===== config.mk =====
export PLATFORM = ihp-sg13g2
export DESIGN_NAME = ram_fifo_ctrl
export DESIGN_NICKNAME = d
export VERILOG_FILES = /design/src/rtl/ram_fifo_ctrl_pkg.sv /design/src/rtl/ram_fifo_ctrl_dpram.sv /design/src/rtl/ram_fifo_ctrl.sv
export SDC_FILE = /design/constraint.sdc
export NUM_CORES = 1
export LEC_CHECK = 0
export BUFFER_PORTS_ARGS = -buffer_cell sg13g2_buf_2
export CORE_MARGIN = 22
export CORE_UTILIZATION = 60
export DETAILED_ROUTE_END_ITERATION = 8
export GPL_ROUTABILITY_DRIVEN = 0
export PLACE_DENSITY = 0.87
export REMOVE_ABC_BUFFERS = 1
export SETUP_SLACK_MARGIN = 0.05
export SLEW_MARGIN = 20
export SYNTH_ARGS = -nofsm -noshare
export SYNTH_HDL_FRONTEND = slang
export SYNTH_SLANG_ARGS = --single-unit

===== constraint.sdc =====
create_clock -name clk -period 4.5 [get_ports clk]
set_clock_uncertainty 0.1 [all_clocks]
set_input_delay 0.675 -clock clk [delete_from_list [all_inputs] [get_ports clk]]
set_output_delay 0.675 -clock clk [all_outputs]
set_load 0.1 [all_outputs]

===== src/rtl/ram_fifo_ctrl_pkg.sv =====
// Shared sizing constants and controller state encoding for the RAM-backed FIFO.
package ram_fifo_ctrl_pkg;

   localparam int DATA_W = 8;
   localparam int ADDR_W = 6;
   localparam int DEPTH  = 64;
   localparam int CNT_W  = 7;

   typedef enum logic {
      ST_INIT = 1'b0,
      ST_RUN  = 1'b1
   } state_t;

endpackage


===== src/rtl/ram_fifo_ctrl_dpram.sv =====
// Dual-port RAM with registered outputs; a read on a slot being written returns the old data.
module ram_fifo_ctrl_dpram
   import ram_fifo_ctrl_pkg::*;
(
   input  logic              clk,
   input  logic              rst,
   input  logic              en_a,
   input  logic              wre_a,
   input  logic [ADDR_W-1:0] addr_a,
   input  logic [DATA_W-1:0] din_a,
   output logic [DATA_W-1:0] dout_a,
   input  logic              en_b,
   input  logic              wre_b,
   input  logic [ADDR_W-1:0] addr_b,
   input  logic [DATA_W-1:0] din_b,
   output logic [DATA_W-1:0] dout_b
);

   logic [DATA_W-1:0] mem [DEPTH];

   // NOTE: the array has no reset; clearing it is the controller's job, so it maps onto block RAM.
   always_ff @(posedge clk) begin
      if (en_a && wre_a) mem[addr_a] <= din_a;
      if (en_b && wre_b) mem[addr_b] <= din_b;
   end

   always_ff @(posedge clk or posedge rst) begin
      if (rst) begin
         dout_a <= '0;
         dout_b <= '0;
      end else begin
         if (en_a) dout_a <= mem[addr_a];
         if (en_b) dout_b <= mem[addr_b];
      end
   end

endmodule


===== src/rtl/ram_fifo_ctrl.sv =====
// 64-entry FIFO controller over a dual-port RAM: clears the RAM after reset, then runs push/pop.
module ram_fifo_ctrl
   import ram_fifo_ctrl_pkg::*;
#(
   parameter int AF_LEVEL = 56
) (
   input  logic              clk,
   input  logic              rst,
   input  logic              wr_en,
   input  logic [DATA_W-1:0] wr_data,
   input  logic              rd_en,
   output logic [DATA_W-1:0] rd_data,
   output logic              rd_valid,
   output logic              full,
   output logic              empty,
   output logic              almost_full,
   output logic [CNT_W-1:0]  count,
   output logic              init_busy,
   output logic              ovf_err,
   output logic              udf_err
);

   localparam logic [CNT_W-1:0]  AF_CNT    = CNT_W'(AF_LEVEL);
   localparam logic [CNT_W-1:0]  FULL_CNT  = CNT_W'(DEPTH);
   localparam logic [ADDR_W-1:0] LAST_ADDR = ADDR_W'(DEPTH - 1);

   state_t            state;
   logic [ADDR_W-1:0] init_addr;
   logic [ADDR_W-1:0] wr_ptr;
   logic [ADDR_W-1:0] rd_ptr;
   logic [CNT_W-1:0]  count_next;
   logic              run;
   logic              pop_ok;
   logic              push_ok;

   logic              ram_en_a;
   logic [ADDR_W-1:0] ram_addr_a;
   logic [DATA_W-1:0] ram_din_a;
   logic [DATA_W-1:0] ram_dout_a_unused;

   assign run = (state == ST_RUN);

   // empty is checked before any same-cycle push, so a pop never bypasses into a fresh write.
   assign pop_ok  = run && rd_en && !empty;
   assign push_ok = run && wr_en && (!full || pop_ok);

   // NOTE: every combinational output gets a default first so no path can infer a latch.
   always_comb begin
      count_next = count;
      if (push_ok && !pop_ok)      count_next = count + 1'b1;
      else if (pop_ok && !push_ok) count_next = count - 1'b1;
   end

   always_comb begin
      ram_en_a   = push_ok;
      ram_addr_a = wr_ptr;
      ram_din_a  = wr_data;
      if (!run) begin
         ram_en_a   = 1'b1;
         ram_addr_a = init_addr;
         ram_din_a  = '0;
      end
   end

   // NOTE: all state uses non-blocking assignments so every register samples pre-edge values.
   always_ff @(posedge clk or posedge rst) begin
      if (rst) begin
         state       <= ST_INIT;
         init_addr   <= '0;
         wr_ptr      <= '0;
         rd_ptr      <= '0;
         count       <= '0;
         full        <= 1'b1;
         empty       <= 1'b1;
         almost_full <= 1'b0;
         init_busy   <= 1'b1;
         rd_valid    <= 1'b0;
         ovf_err     <= 1'b0;
         udf_err     <= 1'b0;
      end else begin
         case (state)
            ST_INIT: begin
               rd_valid  <= 1'b0;
               init_addr <= init_addr + 1'b1;
               if (init_addr == LAST_ADDR) begin
                  state     <= ST_RUN;
                  init_busy <= 1'b0;
                  full      <= 1'b0;
                  empty     <= 1'b1;
               end
            end
            ST_RUN: begin
               rd_valid    <= pop_ok;
               if (push_ok) wr_ptr <= wr_ptr + 1'b1;
               if (pop_ok)  rd_ptr <= rd_ptr + 1'b1;
               count       <= count_next;
               full        <= (count_next == FULL_CNT);
               empty       <= (count_next == '0);
               almost_full <= (count_next >= AF_CNT);
               if (wr_en && full && !pop_ok) ovf_err <= 1'b1;
               if (rd_en && empty)           udf_err <= 1'b1;
            end
            default: state <= ST_INIT;
         endcase
      end
   end

   ram_fifo_ctrl_dpram u_ram (
      .clk    (clk),
      .rst    (rst),
      .en_a   (ram_en_a),
      .wre_a  (1'b1),
      .addr_a (ram_addr_a),
      .din_a  (ram_din_a),
      .dout_a (ram_dout_a_unused),
      .en_b   (pop_ok),
      .wre_b  (1'b0),
      .addr_b (rd_ptr),
      .din_b  ('0),
      .dout_b (rd_data)
   );

endmodule


===== ihp-sg13g2_excerpts/config.mk =====
# Some lines of ihp-sg13g2/config.mk
# The design's config.mk overrides what is set with ?=.
export DONT_USE_CELLS += \
sg13g2_lgcp_1 \
sg13g2_sighold \
sg13g2_slgcp_1 \
sg13g2_dfrbp_2
export MIN_ROUTING_LAYER    ?= Metal2
export MAX_ROUTING_LAYER    ?= Metal5

===== ihp-sg13g2_excerpts/tech.lef =====
# Some lines of ihp-sg13g2/lef/sg13g2_tech.lef
LAYER Metal1
  TYPE ROUTING ;
  DIRECTION HORIZONTAL ;
  PITCH 0.42 ;
  WIDTH 0.16 ;
END Metal1
LAYER Metal2
  TYPE ROUTING ;
  DIRECTION VERTICAL ;
  PITCH 0.48 ;
  WIDTH 0.20 ;
END Metal2
LAYER Metal3
  TYPE ROUTING ;
  DIRECTION HORIZONTAL ;
  PITCH 0.42 ;
  WIDTH 0.20 ;
END Metal3
LAYER Metal4
  TYPE ROUTING ;
  DIRECTION VERTICAL ;
  PITCH 0.48 ;
  WIDTH 0.20 ;
END Metal4
LAYER Metal5
  TYPE ROUTING ;
  DIRECTION HORIZONTAL ;
  PITCH 0.42 ;
  WIDTH 0.20 ;
END Metal5
# Some lines of ihp-sg13g2/lef/sg13g2_stdcell.lef
SITE CoreSite
  CLASS CORE ;
  SIZE 0.48 BY 3.78 ;
END CoreSite

===== ihp-sg13g2_excerpts/setRC.tcl =====
# Some lines of ihp-sg13g2/setRC.tcl
# kohm/um and pF/um, for estimates until the routed wires are extracted.
set_layer_rc -layer Metal2 -resistance 2.53519E-03 -capacitance 1.69121E-04
set_layer_rc -layer Metal3 -resistance 1.54329E-03 -capacitance 1.82832E-04
set_layer_rc -layer Metal4 -resistance 6.31424E-04 -capacitance 1.66454E-04
set_layer_rc -layer Metal5 -resistance 6.84051E-04 -capacitance 8.57431E-05
set_wire_rc -signal -resistance 2.07259E-03 -capacitance 1.73072E-04
set_wire_rc -clock -resistance 2.48603E-03 -capacitance 1.44812E-04

===== ihp-sg13g2_excerpts/cells.lib =====
/* An excerpt, not the whole library; the values are those that the flow read. It holds, for a
   selection of cell families, the type with the most total area after synthesis of run 1. It also
   covers part of the worst setup path after synthesis of run 1. Some of that path's arcs have their
   delay table, with only the index points near the path's slews and loads. Of an arc's conditions,
   only those that set its delay on the path are kept. Other cells, attributes and tables are
   omitted. */
/* ihp-sg13g2/lib/sg13g2_stdcell_typ_1p20V_25C.lib */
library (sg13g2_stdcell_typ_1p20V_25C) {
  delay_model : table_lookup;
  capacitive_load_unit (1,pf);
  leakage_power_unit : "1pW";
  time_unit : "1ns";
  voltage_unit : "1V";
  nom_temperature : 25;
  nom_voltage : 1.2;
  operating_conditions (sg13g2_stdcell_typ_1p20V_25C) {
    process : 1;
    temperature : 25;
    voltage : 1.2;
  }
  lu_table_template (TIMING_DELAY_7x7ds1) {
    variable_1 : input_net_transition;
    variable_2 : total_output_net_capacitance;
  }
  cell (sg13g2_a21oi_2) {
    area : 14.5152;
    pin (Y) {
      direction : "output";
      function : "!((A1*A2)+B1)";
      max_capacitance : 0.6;
      timing () {
        related_pin : "A2";
        timing_sense : negative_unate;
        timing_type : combinational;
        cell_fall (TIMING_DELAY_7x7ds1) {
          index_1 ("0.0186, 0.0966");
          index_2 ("0.001, 0.0468");
          values ( \
            "0.0407251, 0.137925", \
            "0.0687005, 0.175312" \
          );
        }
      }
    }
    pin (A1) {
      direction : "input";
      capacitance : 0.00581304;
    }
    pin (A2) {
      direction : "input";
      capacitance : 0.00608028;
    }
    pin (B1) {
      direction : "input";
      capacitance : 0.00564011;
    }
  }
  cell (sg13g2_buf_8) {
    area : 23.5872;
    cell_leakage_power : 692.69;
    pin (X) {
      direction : "output";
      function : "A";
      max_capacitance : 2.4;
      timing () {
        related_pin : "A";
        timing_sense : positive_unate;
        timing_type : combinational;
        cell_rise (TIMING_DELAY_7x7ds1) {
          index_1 ("0.0186, 0.0966");
          index_2 ("0.001, 0.1872, 0.312");
          values ( \
            "0.0558704, 0.128711, 0.172578", \
            "0.0936785, 0.167695, 0.211413" \
          );
        }
      }
    }
    pin (A) {
      direction : "input";
      capacitance : 0.00856578;
    }
  }
  cell (sg13g2_dfrbpq_1) {
    area : 48.9888;
    cell_leakage_power : 510.516;
    pin (Q) {
      direction : "output";
      function : "IQ";
      max_capacitance : 0.3;
    }
    pin (CLK) {
      direction : "input";
      capacitance : 0.00276968;
    }
    pin (D) {
      direction : "input";
      capacitance : 0.00141962;
    }
    pin (RESET_B) {
      direction : "input";
      capacitance : 0.00508666;
    }
    ff (IQ,IQN) {
      clear : "RESET_B'";
      clocked_on : "CLK";
      next_state : "D";
    }
  }
  cell (sg13g2_mux2_1) {
    area : 18.144;
    cell_leakage_power : 246.339;
    pin (X) {
      direction : "output";
      function : "(!S*A0)+(S*A1)";
      max_capacitance : 0.3;
      timing () {
        related_pin : "S";
        timing_sense : negative_unate;
        timing_type : combinational;
        when : "(A0 * !A1)";
        cell_fall (TIMING_DELAY_7x7ds1) {
          index_1 ("0.0186, 0.0966");
          index_2 ("0.001, 0.0234, 0.039");
          values ( \
            "0.138607, 0.204684, 0.240811", \
            "0.171992, 0.237997, 0.274246" \
          );
        }
      }
    }
    pin (A0) {
      direction : "input";
      capacitance : 0.00278055;
    }
    pin (A1) {
      direction : "input";
      capacitance : 0.00288461;
    }
    pin (S) {
      direction : "input";
      capacitance : 0.00505031;
    }
  }
  cell (sg13g2_nor2_1) {
    area : 7.2576;
    cell_leakage_power : 82.9235;
    pin (Y) {
      direction : "output";
      function : "!(A+B)";
      max_capacitance : 0.3;
      timing () {
        related_pin : "A";
        timing_sense : negative_unate;
        timing_type : combinational;
        cell_rise (TIMING_DELAY_7x7ds1) {
          index_1 ("0.0186, 0.0966");
          index_2 ("0.001, 0.0234");
          values ( \
            "0.0419479, 0.172917", \
            "0.0656106, 0.20404" \
          );
        }
      }
    }
    pin (A) {
      direction : "input";
      capacitance : 0.00304068;
    }
    pin (B) {
      direction : "input";
      capacitance : 0.00291906;
    }
  }
}

==> Yosys cells after proc, flatten, opt, wreduce, memory -nomap -nowiden <==
Memories as Yosys holds them, arrays and structs flattened. A register that Yosys moved wholly into a read port is not among the register bits.
Cells that the tools add are included.
{ "word_totals": {"elab_cells": 57, "mem_bits_rw": 512, "memories": 1, "regBits": 33, "in_bits": 12} }
{ "classes": {"reduce_logical": 20, "n_eq_ne": 3, "n_bitwise": 1, "n_lt_le_gt_ge": 1, "add_sub_neg": 5, "n_mux": 14} }
{ "memory_table": {"columns": ["memory", "depth", "word_bits", "read_ports", "rd_clocked_by_memory_dff", "wr", "line", "rtl"], "rows": [
  ["u_ram.mem", 64, 8, 1, 1, 1, "ram_fifo_ctrl_dpram.sv:19", "logic [DATA_W-1:0] mem [DEPTH];"]
]} }
{ "ops": {"columns": ["op", "count"], "rows": [
  ["$add A6 B1 Y6 const B", 3],
  ["$mux W7", 2],
  ["$reduce_and A2 Y1", 5],
  ["$logic_and A1 B1 Y1", 9],
  ["$mux W8", 1],
  ["$add A7 B1 Y7 const B", 1],
  ["$eq A7 B7 Y1 const B", 1],
  ["$ge A7 B6 Y1 const B", 1],
  ["$logic_not A7 Y1", 1],
  ["$mux W1", 7],
  ["$sub A7 B1 Y7 const B", 1],
  ["$eq A6 B6 Y1 const B", 1],
  ["$mux W6", 1],
  ["$pmux W1 S2", 3],
  ["$logic_not A1 Y1", 4],
  ["$ne A2 B2 Y1 const B", 1],
  ["$logic_or A1 B1 Y1", 1],
  ["$not A1 Y1", 1]
]} }

==> Depth between registers and ports, before layout <==
Gate-level depths: netlist of run 1.
{ "logic_depth": {"depth_word": 10, "mapped_depth": 10, "ltp_nobuf": 7} }

==> Hierarchy <==
Synthesis of run 1 repeated with hierarchy kept, for this count alone.
{ "hier_totals": {"cells_unflattened": 3975, "area_unflattened_um2": 70975.4} }
{ "modules_own_cells": {"columns": ["module", "cells_per_inst", "area_each_um2", "seq_area_each_um2", "instances"], "rows": [
  ["ram_fifo_ctrl_dpram", 3804, 67952.7, 25866.1, 1],
  ["ram_fifo_ctrl", 171, 3022.7, 1616.6, 1]
]} }

==> Worst setup path after synthesis of run 1 <==
Ideal clock, no wire load.
{ "synth_timing": {"path_kind": "input -> register", "start": "in rd_en", "end": "mem u_ram.mem[42][0]", "path_buffers": 3, "setup_time_ns": 0.122, "t_required_ns": 4.278, "arrival_ns": 1.611, "path_slack_ns": 2.667, "path_stages": 9, "path_cell_list": "buf_8 a21oi_2 o21ai_1 nor2b_2 nand2_2 buf_4 nor2_1 buf_8 mux2_1"} }
{ "synth_via": {"elab_chain_len": 7} }
{ "synth_rtl": {"columns": ["element", "line", "rtl"], "rows": [
  ["start: declaration", "ram_fifo_ctrl.sv:11", "input logic rd_en,"],
  ["$logic_and A1 B1 Y1 (2 in a row)", "ram_fifo_ctrl.sv:44", "assign pop_ok = run && rd_en && !empty;"],
  ["$logic_or A1 B1 Y1", "ram_fifo_ctrl.sv:45", "assign push_ok = run && wr_en && (!full || pop_ok);"],
  ["$logic_and A1 B1 Y1", "ram_fifo_ctrl.sv:45", null],
  ["$mux W1", "ram_fifo_ctrl.sv:58", "if (!run) begin"],
  ["$mux W1", "ram_fifo_ctrl_dpram.sv:23", "if (en_a && wre_a) mem[addr_a] <= din_a;"],
  ["$mux W1 (not written as such)", "ram_fifo_ctrl_dpram.sv:23", null],
  ["end: declaration", "ram_fifo_ctrl_dpram.sv:19", null]
]} }
Every way passes these cells.

==> Final worst setup path of run 1 <==
{ "layout_timing": {"start": "reg state, in the netlist run", "end": "mem u_ram.mem[14][0]"} }
{ "layout_via": {"elab_chain_len": 7, "elab_cells_between_ends": 10} }
{ "layout_rtl": {"columns": ["element", "line", "rtl"], "rows": [
  ["start: declaration", "ram_fifo_ctrl.sv:27", "state_t state;"],
  ["start signal: assignment", "ram_fifo_ctrl.sv:68", "state <= ST_INIT;"],
  ["start signal: assignment", "ram_fifo_ctrl.sv:86", "state <= ST_RUN;"],
  ["start signal: assignment", "ram_fifo_ctrl.sv:103", "default: state <= ST_INIT;"],
  ["$logic_and A1 B1 Y1 (2 in a row)", "ram_fifo_ctrl.sv:44", null],
  ["$logic_or A1 B1 Y1", "ram_fifo_ctrl.sv:45", null],
  ["$logic_and A1 B1 Y1", "ram_fifo_ctrl.sv:45", null],
  ["$mux W1", "ram_fifo_ctrl.sv:58", null],
  ["$mux W1", "ram_fifo_ctrl_dpram.sv:23", null],
  ["$mux W1 (not written as such)", "ram_fifo_ctrl_dpram.sv:23", null]
]} }
Parallel ways exist; a longest one is shown, timed or not.

==> Use of the excerpt's cells after synthesis of run 1 <==
{ "synth_cells_by_type": {"columns": ["cell", "count", "area_um2"], "rows": [
  ["dfrbpq_1", 553, 27090.8],
  ["mux2_1", 543, 9852.2],
  ["buf_8", 38, 896.3],
  ["nor2_1", 69, 500.8],
  ["a21oi_2", 1, 14.5],
  ["other types (33)", 603, 9837.2],
  ["all cells", 1807, 48191.8]
]} }

==> Worst setup path after synthesis of run 1, arc by arc <==
Ideal clock, no wire load.
{ "synth_path_start": {"path_kind": "input -> register", "input_arrival_ns": 0.6750} }
{ "synth_path_arcs": {"columns": ["cell", "pins", "edges", "input_transition_ns", "fanout", "load_cap_pF", "arc_delay_ns", "t_out_ns"], "rows": [
  ["buf_8", "A -> X", "rise -> rise", 0.0000, 4, 0.0150, 0.0523, 0.7273],
  ["a21oi_2", "A2 -> Y", "rise -> fall", 0.0202, 4, 0.0110, 0.0627, 0.7900],
  ["o21ai_1", "A2 -> Y", "fall -> rise", 0.0522, 2, 0.0084, 0.1242, 0.9142],
  ["nor2b_2", "B_N -> Y", "rise -> rise", 0.1218, 4, 0.0230, 0.1900, 1.1042],
  ["nand2_2", "B -> Y", "rise -> fall", 0.1157, 1, 0.0036, 0.0672, 1.1714],
  ["buf_4", "A -> X", "fall -> fall", 0.0423, 8, 0.0256, 0.0910, 1.2624],
  ["nor2_1", "A -> Y", "fall -> rise", 0.0350, 1, 0.0087, 0.0925, 1.3549],
  ["buf_8", "A -> X", "rise -> rise", 0.0936, 8, 0.0408, 0.1080, 1.4630],
  ["mux2_1", "S -> X", "rise -> fall", 0.0367, 1, 0.0014, 0.1476, 1.6106]
]} }
{ "synth_capture": {"arrival_ns": 1.6106, "t_required_ns": 4.2777, "path_slack_ns": 2.6672} }

==> reports/results.ini, run 1 <==
[power_and_ir_drop]
p_switching_mw=1.57
ir_drop_mv=2.98
intPower_mw=9.81
power_mw=11.4
swShare_pct=13.8
seq_power_share_pct=58.4
power_density_nw_per_um2=207
power_frac_comb_pct=0.6
p_leak_nw=1940
clock_power_share_pct=41.0

[place]
place.detailed.hpwl_um=61300
dp_slack_ps=1780
dp.cells=2291
io_buffers=33

[cells_and_area]
finalNetCount=2392
finalCoreUtilization_pct=69.5
fillers=3024
instances_no_fill=2390
layout-drive-gt1-share_pct=6.23
diodes=0
area_growth_pct=14.3

[critical_path]
end_kind=flip-flop
crit_arrival_ps=2600
cp.required_ps=4590
startpoint_type=flip-flop
worstSetupPathType=flip-flop to flip-flop
reg2reg_from=run$_DFF_PP0_
crit_fanout=8
regToRegSetupSlack_ps=1990
ff2ff_path_depth=7
reg2reg_to=u_ram.mem[14][0]$_DFFE_PP_

[drt]
first_pass_iters=5
post-route-drc-count=0
wl_per_cell_um=36.4
wirelength_metal2_um=46600
ant_nets=0
metal4_length_um=3570
wl_um=87100
dr_wl_metal3_um=36800
drtIter0Drc=1007
vias=15700
drt-vias-per-instance=6.57

[cts]
holdBufCountCts=0
cts_setup_buffers=0
cts-buffers-inserted=87
path_clk_slew_ps=30
clk_path_buf_depth=3
cts_resized=0
cts_max_level=4
cts_sinks=553
clk_latency_ps=320
cts-root-buf=buf_16
cts_tree=done

[timing]
tightest_slew_ps=788
finalHoldViolations=0
fin_ws_ps=1990
relSlewSlack_pct=68.6
rsz0062_at_grt=no
drv_fanout=1
tns_ps=0
final_max_slew_viol_count=0
max_freq_mhz=399
min_period_ps=2510
setup_viol=0
fin_crit_sh_pct=55.8

[run_status]
violations=fanout limit
outcome=finished, violations left

[die]
num_rows=74
io_pins=34
core_um2=79200
taps=0
die-height_um=327
die_x_um=327
fp.dieArea_um2=107000
initial_core_util_pct=60.8

[grt]
gr-total-overflow=0
grt_pass1_vias=16700
grt_max_degree=17
antenna_found_initial=0
grt_usage_pct=10.6
grt_pass1_wl_um=131000

[flow_run]
maxCapViolCount=0

[synthesis]
synth-warning-count=1
syn-cell-area_um2=48200
synth_cells=1807
ys_seq_elements=553
ys_seq_area_share_pct=56.2
synth.area.top_cells=dfrbpq_1 56%, mux2_1 20%, mux4_1 11%
synth_area_leader_cell=dfrbpq_1
postSynthAreaPerCell_um2=26.7
ys.flop_type=dfrbpq_1
synth_top_area_share_pct=56.2
ys_types=38

[min_path]
hold_depth=1
hp-start=udf_err$_DFFE_PP0P_
min_to=udf_err$_DFFE_PP0P_
holdCritPathClass=flip-flop to flip-flop

-- stage by stage --
step,hold WS (ps),instance area (µm²)
after global routing,210,55100
after global placement,175,50600
after CTS,195,55100
after floorplan,170,49200
final,190,55100
after detailed placement,183,50600
-- how the worst max path moves through the flow --
stage	startpoint	to	slack, ps
global placement	rd_en	u_ram.mem[36][7]$_DFFE_PP_	1860
floorplan	rd_ptr[0]$_DFFE_PP0P_	u_ram.dout_b[6]$_DFFE_PP0P_	-160
detailed placement	rd_en	u_ram.mem[36][6]$_DFFE_PP_	1780
CTS	run$_DFF_PP0_	u_ram.mem[36][7]$_DFFE_PP_	1990
global route	run$_DFF_PP0_	u_ram.mem[36][6]$_DFFE_PP_	1820
finish	run$_DFF_PP0_	u_ram.mem[14][0]$_DFFE_PP_	1990
-- metal layers --
layer	part of all wire (%)	vias to the layer above	track usage (%)
Metal5	0.036	-	0
Metal4	4.1	6	0.334
Metal3	42	486	16.1
Metal2	54	7504	27.0
Metal1	-	7715	-
-- layout make-up --
| class | count | area (µm²) | area share, % |
|---|---|---|---|
| tie cells | 512 | 3720 | 6.75 |
| clock buffers | 98 | 4450 | 8.07 |
| inverters | 14 | 78.0 | 0.142 |
| clock inverters | 1 | 5.44 | 0.00988 |
| repair buffers | 189 | 1430 | 2.60 |
| multi-input cells | 1023 | 18300 | 33.2 |
| flip-flops and latches | 553 | 27100 | 49.2 |
-- sequential cells by signal (all words and copies together) (netlist names), 6 cells and up --
signal / cells
u_ram.mem: 512
u_ram.dout_b: 8
count: 7
init_addr: 6
rd_ptr: 6
wr_ptr: 6
-- cells in the final DEF (no fill, tap or decap), drive strengths merged --
cell type / count
a22oi: 12
dfrbpq: 553
buf: 287
and2: 18
a21oi: 23
nand4: 6
o21ai: 32
nand3: 18
or4: 1
and3: 1
and4: 1
xor2: 4
mux4: 137
nor2: 70
nand2: 41
nor2b: 17
tiehi: 512
a221oi: 6
nand2b: 35
nor4: 9
inv: 15
or2: 15
a21o: 2
or3: 2
nor3: 9
mux2: 543
xnor2: 21
-- power by group through the flow --
stage          Combinational (mW)  Clock (mW)  Sequential (mW)
6_report                   0.0648        4.67             6.65
4_1_cts                    0.0522        4.67             6.65
3_3_place_gp               0.0519           0             6.70
5_1_grt                    0.0753        4.84             6.65
3_5_place_dp               0.0521           0             6.70
2_1_floorplan              0.0459           0             6.71
-- critical path, stage by stage, from the launching register on --
cell and delay, ps:
dfrbpq_1 210, buf_1 220, buf_1 200, mux2_1 180, buf_1 170, nand2_1 290, nor2_1 700, mux2_1 310
-- cell usage after synthesis, types with 2 or more instances --
cell type and count:
dfrbpq_1 553, mux2_1 543, mux4_1 137, buf_1 70, nor2_1 69, buf_4 60
buf_2 48, buf_8 38, nand2_1 34, nand2b_1 34, o21ai_1 32, a21oi_1 22
xnor2_1 21, and2_1 18, nand3_1 18, or2_1 15, nor2b_1 14, inv_1 13
a22oi_1 12, nor4_1 8, nand2_2 7, nor3_1 7, a221oi_1 6, nand4_1 6
xor2_1 4, nor2b_2 3, a21o_1 2, nor3_2 2, or3_1 2
-- kinds of logic (layout without fill, tap and decap cells) --
| family | Yosys count | count (layout) | share of synthesized area (%) |
|---|---|---|---|
| mux | 680 | 680 | 31.3 |
| flops | 553 | 553 | 56.2 |
| xor+xnor | 25 | 25 | 0.753 |
| other cells | 1 | 512 | 0.0151 |
| buf+inv | 230 | 302 | 5.79 |
| simple gates | 243 | 243 | 4.40 |
| compound gates | 75 | 75 | 1.55 |
Note: power is estimated with default switching activity, not from simulation.
==> run 2, diff against run 1 <==
--- a/config.mk
+++ b/config.mk
@@ -5,6 +5,7 @@
 export SDC_FILE = /design/constraint.sdc
 export NUM_CORES = 1
 export LEC_CHECK = 0
+export ABC_AREA = 1
 export BUFFER_PORTS_ARGS = -buffer_cell sg13g2_buf_2
 export CORE_MARGIN = 22
 export CORE_UTILIZATION = 60
==> constraint.sdc (replaced) <==
create_clock -name clk -period 2.4 [get_ports clk]
set_clock_uncertainty 0.1 [all_clocks]
set_input_delay 0.36 -clock clk [delete_from_list [all_inputs] [get_ports clk]]
set_output_delay 0.36 -clock clk [all_outputs]
set_load 0.1 [all_outputs]
==> reports/results.ini, run 2 <==
[run_status]
outcome=finished, violations left
violations=fanout limit

[cts]
cts_sinks=553
cts-buffers-inserted=87
holdBufCountCts=0
clk_path_buf_depth=3
clk_latency_ps=330
path_clk_slew_ps=30
cts_setup_buffers=0
cts-root-buf=buf_16
cts_tree=done
cts_max_level=4
cts_resized=0

[timing]
tightest_slew_ps=552
finalHoldViolations=0
relSlewSlack_pct=78.0
rsz0062_at_grt=no
max_freq_mhz=463
setup_viol=0
tns_ps=0
whs_ps=146
min_period_ps=2160
fin_ws_ps=239
drv_fanout=1
final_max_slew_viol_count=0
fin_crit_sh_pct=90.1

[synthesis]
synth-warning-count=1
synth.area.top_cells=dfrbpq_1 54%, nand2_1 11%, o21ai_1 9.7%
syn-cell-area_um2=49900
synth_cells=3083
ys.flop_type=dfrbpq_1
postSynthAreaPerCell_um2=16.2
synth_common_cells=785 x nand2_1, 553 x dfrbpq_1, 536 x o21ai_1, 318 x nand3_1, 202 x nand2b_1
ys_types=30
synth.most_common_cell=nand2_1
synth_top_area_share_pct=54.3
ys_seq_elements=553
ys_seq_area_share_pct=54.3
synth_area_leader_cell=dfrbpq_1

[drt]
drtIter0Drc=2055
post-route-drc-count=0
ant_nets=0
wl_um=107000
drt-vias-per-instance=6.16
vias=23600
wl_per_cell_um=27.9
first_pass_iters=5

[critical_path]
critical_path_buf_inv_count=3
cp_common_cell=nand2_1
worstPathCellList=inv_2, o21ai_1, nand2_1, nor2_1, buf_1, nand2_1, buf_1, nand2_1, o21ai_1
startpoint_type=flip-flop
cp.required_ps=2490
slowest_stage=o21ai_1
crit_arrival_ps=2250
end_kind=flip-flop
reg2reg_from=run$_DFF_PP0_
path_delay_family=simple AND/OR/NAND/NOR gates
worstSetupPathType=flip-flop to flip-flop
crit_start=run$_DFF_PP0_
slowest_delay_ps=300
crit_fanout=8

[place]
dp_slack_ps=124
place.detailed.hpwl_um=76900
io_buffers=33

[cells_and_area]
layout_commonest_cell=nand2_1
layout_common_cells=785 x nand2_1, 553 x dfrbpq_1, 536 x o21ai_1
area_growth_pct=15.1
diodes=0
largest_register_ffs=512
fillers=3604
regMostFlops=u_ram.mem
layout-drive-gt1-share_pct=5.86
finalCoreUtilization_pct=69.4
reg.largest.list=u_ram.mem: 512 flops, u_ram.dout_b: 8 flops, count: 7 flops
finalNetCount=3827

[flow_run]
maxCapViolCount=0

[die]
num_rows=76
die_x_um=332
core_um2=82700
initial_core_util_pct=60.3
taps=0
io_pins=34
die-height_um=332
fp.dieArea_um2=110000

[power_and_ir_drop]
power_density_nw_per_um2=372
ir_drop_mv=9.83
p_leak_nw=1970

[grt]
grt_pass1_wl_um=161000
gr-total-overflow=0
grt_usage_pct=12.3
grt_pass1_vias=22500
grt_max_degree=17
antenna_found_initial=0

[min_path]
holdCritPathClass=input pin to flip-flop
hp-start=rd_en

-- run 2: per-stage QoR --
stage | power, mW | instance area (µm²) | instances
floorplan | 12.6 | 49400 | 3282
global route | 21.7 | 57400 | 3825
CTS | 21.3 | 57400 | 3825
finish | 21.3 | 57400 | 3825
global placement | 12.6 | 52900 | 3726
detailed placement | 12.6 | 52900 | 3726
-- run 2: metal layers --
layer / wire length [µm] / GRT usage (%)
Metal2: 51500 / 30.4
Metal4: 9850 / 1.44
Metal3: 45000 / 18.8
Metal5: 292 / 0
-- run 2: worst reg2reg max path, stage by stage (launching register included) --
cell	delay [ps]
dfrbpq_1	280
inv_2	120
o21ai_1	300
nand2_1	230
nor2_1	120
buf_1	290
nand2_1	230
buf_1	200
nand2_1	90
o21ai_1	80
-- run 2: worst paths after layout --
check | to | slack [ps] | depth (start not counted)
max in group asynchronous | wr_ptr[3]$_DFFE_PP0P_ | 1470 | 4
min in group asynchronous | count[0]$_DFFE_PP0P_ | 390 | 3
min | udf_err$_DFFE_PP0P_ | 150 | 3
max | u_ram.mem[33][3]$_DFFE_PP_ | 240 | 9
min reg2reg | u_ram.mem[16][2]$_DFFE_PP_ | 180 | 2
max reg2reg | u_ram.mem[33][3]$_DFFE_PP_ | 240 | 9
-- run 2: where the power goes --
group	total (mW)	switching, mW	internal [mW]
registers	12.5	0	12.5
clock network	8.77	2.85	5.92
logic	0.119	0.112	0.00627
total	21.3	2.96	18.4
-- run 2: cell families after synthesis --
group	share of synthesized area, %
xor+xnor	0.582
flops	54.3
simple gates	23.0
compound gates	12.9
other cells	0.0146
buf+inv	9.19
-- run 2: cell type report --
| type | count | area, µm² | share of cell area (%) |
|---|---|---|---|
| clock buffers | 98 | 4450 | 7.74 |
| repair buffers | 444 | 3500 | 6.10 |
| multi-input cells | 2140 | 18200 | 31.7 |
| flip-flops and latches | 553 | 27100 | 47.2 |
| inverters | 77 | 439 | 0.765 |
| clock inverters | 1 | 5.44 | 0.00948 |
| tie cells | 512 | 3720 | 6.47 |
==> run 3, diff against run 2 <==
==> constraint.sdc (replaced) <==
create_clock -name clk -period 2.4 [get_ports clk]
set_clock_uncertainty 0.1 [all_clocks]
set_input_delay 0.24 -clock clk [delete_from_list [all_inputs] [get_ports clk]]
set_output_delay 0.24 -clock clk [all_outputs]
set_load 0.1 [all_outputs]
==> reports/results.ini, run 3 (synthesized netlist as in run 2, its figures left out) <==
[cts]
clk_path_buf_depth=3
cts-buffers-inserted=87
cts_sinks=553
cts_setup_buffers=0
cts_tree=done
cts-root-buf=buf_16
holdBufCountCts=1
clk_latency_ps=330
cts_resized=0
path_clk_slew_ps=30
cts_max_level=4

[place]
dp.cells=3721
dp_slack_ps=339
place.detailed.hpwl_um=79200
dpl-instance-area_um2=52800
io_buffers=33

[grt]
grt_busiest_layer=Metal2
antenna_found_initial=0
use_metal2_pct=30.8
grt_pass1_vias=22600
grt_pass1_wl_um=163000
grt_use_metal3_pct=18.9
gr-total-overflow=0
grt_max_degree=17
metal4_usage_pct=1.75
grt_usage_pct=12.5

[critical_path]
crit_fanout=8
reg2reg_from=rd_ptr[0]$_DFFE_PP0P_
worstSetupPathType=flip-flop to flip-flop
end_kind=flip-flop
crit_start=rd_ptr[0]$_DFFE_PP0P_
cp.required_ps=2510
startpoint_type=flip-flop
crit_arrival_ps=2300

[drt]
ant_nets=0
vias=23800
first_pass_iters=5
drt-vias-per-instance=6.23
wl_um=109000
wl_per_cell_um=28.4
drtIter0Drc=1858
post-route-drc-count=0

[power_and_ir_drop]
power_mw=21.4
ir_drop_mv=10.7
p_leak_nw=1970
power_density_nw_per_um2=373

[die]
fp.dieArea_um2=110000
taps=0
die_x_um=332
num_rows=76
io_pins=34
initial_core_util_pct=60.3
core_um2=82700
die-height_um=332

[cells_and_area]
layout_commonest_cell=nand2_1
final_area_um2=57300
finalCoreUtilization_pct=69.3
area_growth_pct=14.9
reg.largest.list=u_ram.mem: 512 flops, u_ram.dout_b: 8 flops, count: 7 flops
instances_no_fill=3821
diodes=0
layout_common_cells=785 x nand2_1, 553 x dfrbpq_1, 536 x o21ai_1
largest_register_ffs=512
regMostFlops=u_ram.mem
layout-drive-gt1-share_pct=5.47
finalNetCount=3823

[timing]
drv_fanout=1
min_period_ps=2180
whs_ps=92.2
final_max_slew_viol_count=0
setup_viol=0
fin_crit_sh_pct=91.0
tns_ps=0
relSlewSlack_pct=79.9
rsz0062_at_grt=no
fin_ws_ps=215
max_freq_mhz=458
tightest_slew_ps=503
finalHoldViolations=0

[run_status]
violations=fanout limit
outcome=finished, violations left

[min_path]
holdCritPathClass=input pin to flip-flop
hp-start=wr_en

[flow_run]
maxCapViolCount=0

==> run 3: changes by cell type in the layout (fill, tap and decap cells not counted) <==
cell / before / now
nor2_1: 40 / 41
dlygate4sd3_1: 0 / 1
buf_4: 8 / 11
buf_2: 77 / 64
buf_1: 354 / 363
buf_8: 5 / 1
nor2_2: 6 / 5
==> run 3: cell type report <==
class | instances | area (µm²)
Clock buffer | 98 | 4450
Inverter | 77 | 439
Sequential cell | 553 | 27100
Multi-Input combinational cell | 2140 | 18200
Fill cell | 3660 | 25400
Clock inverter | 1 | 5.44
Timing Repair Buffer | 440 | 3410
Tie cell | 512 | 3720
==> run 3: final timing paths <==
check | to | slack [ps] | depth (start not counted)
setup / recovery | u_ram.dout_b[3]$_DFFE_PP0P_ | 220 | 13
hold / removal | ovf_err$_DFFE_PP0P_ | 90 | 5
setup reg to reg | u_ram.dout_b[3]$_DFFE_PP0P_ | 220 | 13
hold reg to reg | ovf_err$_DFFE_PP0P_ | 180 | 1
max in group asynchronous | u_ram.dout_b[5]$_DFFE_PP0P_ | 1430 | 4
min in group asynchronous | ovf_err$_DFFE_PP0P_ | 160 | 2
==> run 3: critical path, stage by stage (launching register included) <==
cell and delay, ps:
dfrbpq_1 220, inv_1 260, buf_1 230, buf_1 190, buf_1 210, nand2b_1 100
nand2_1 70, nand3_1 160, nand3_1 140, nand3_1 170, nand3_1 90, nand2_1 60
nand2_1 40, nand2_1 40
==> run 3: per-layer routing <==
layer / vias to the layer above / routed length [µm] / part of all wire [%]
Metal1: 11600 / - / -
Metal2: 10900 / 51800 / 48
Metal3: 1376 / 45500 / 42
Metal4: 28 / 11100 / 10
Metal5: - / 211 / 0.19
==> run 3: where the power goes <==
group | internal, mW | switching, mW | total [mW]
clock network | 5.92 | 2.87 | 8.80
logic | 0.00694 | 0.114 | 0.121
registers | 12.4 | 0 | 12.4
total | 18.4 | 2.99 | 21.4
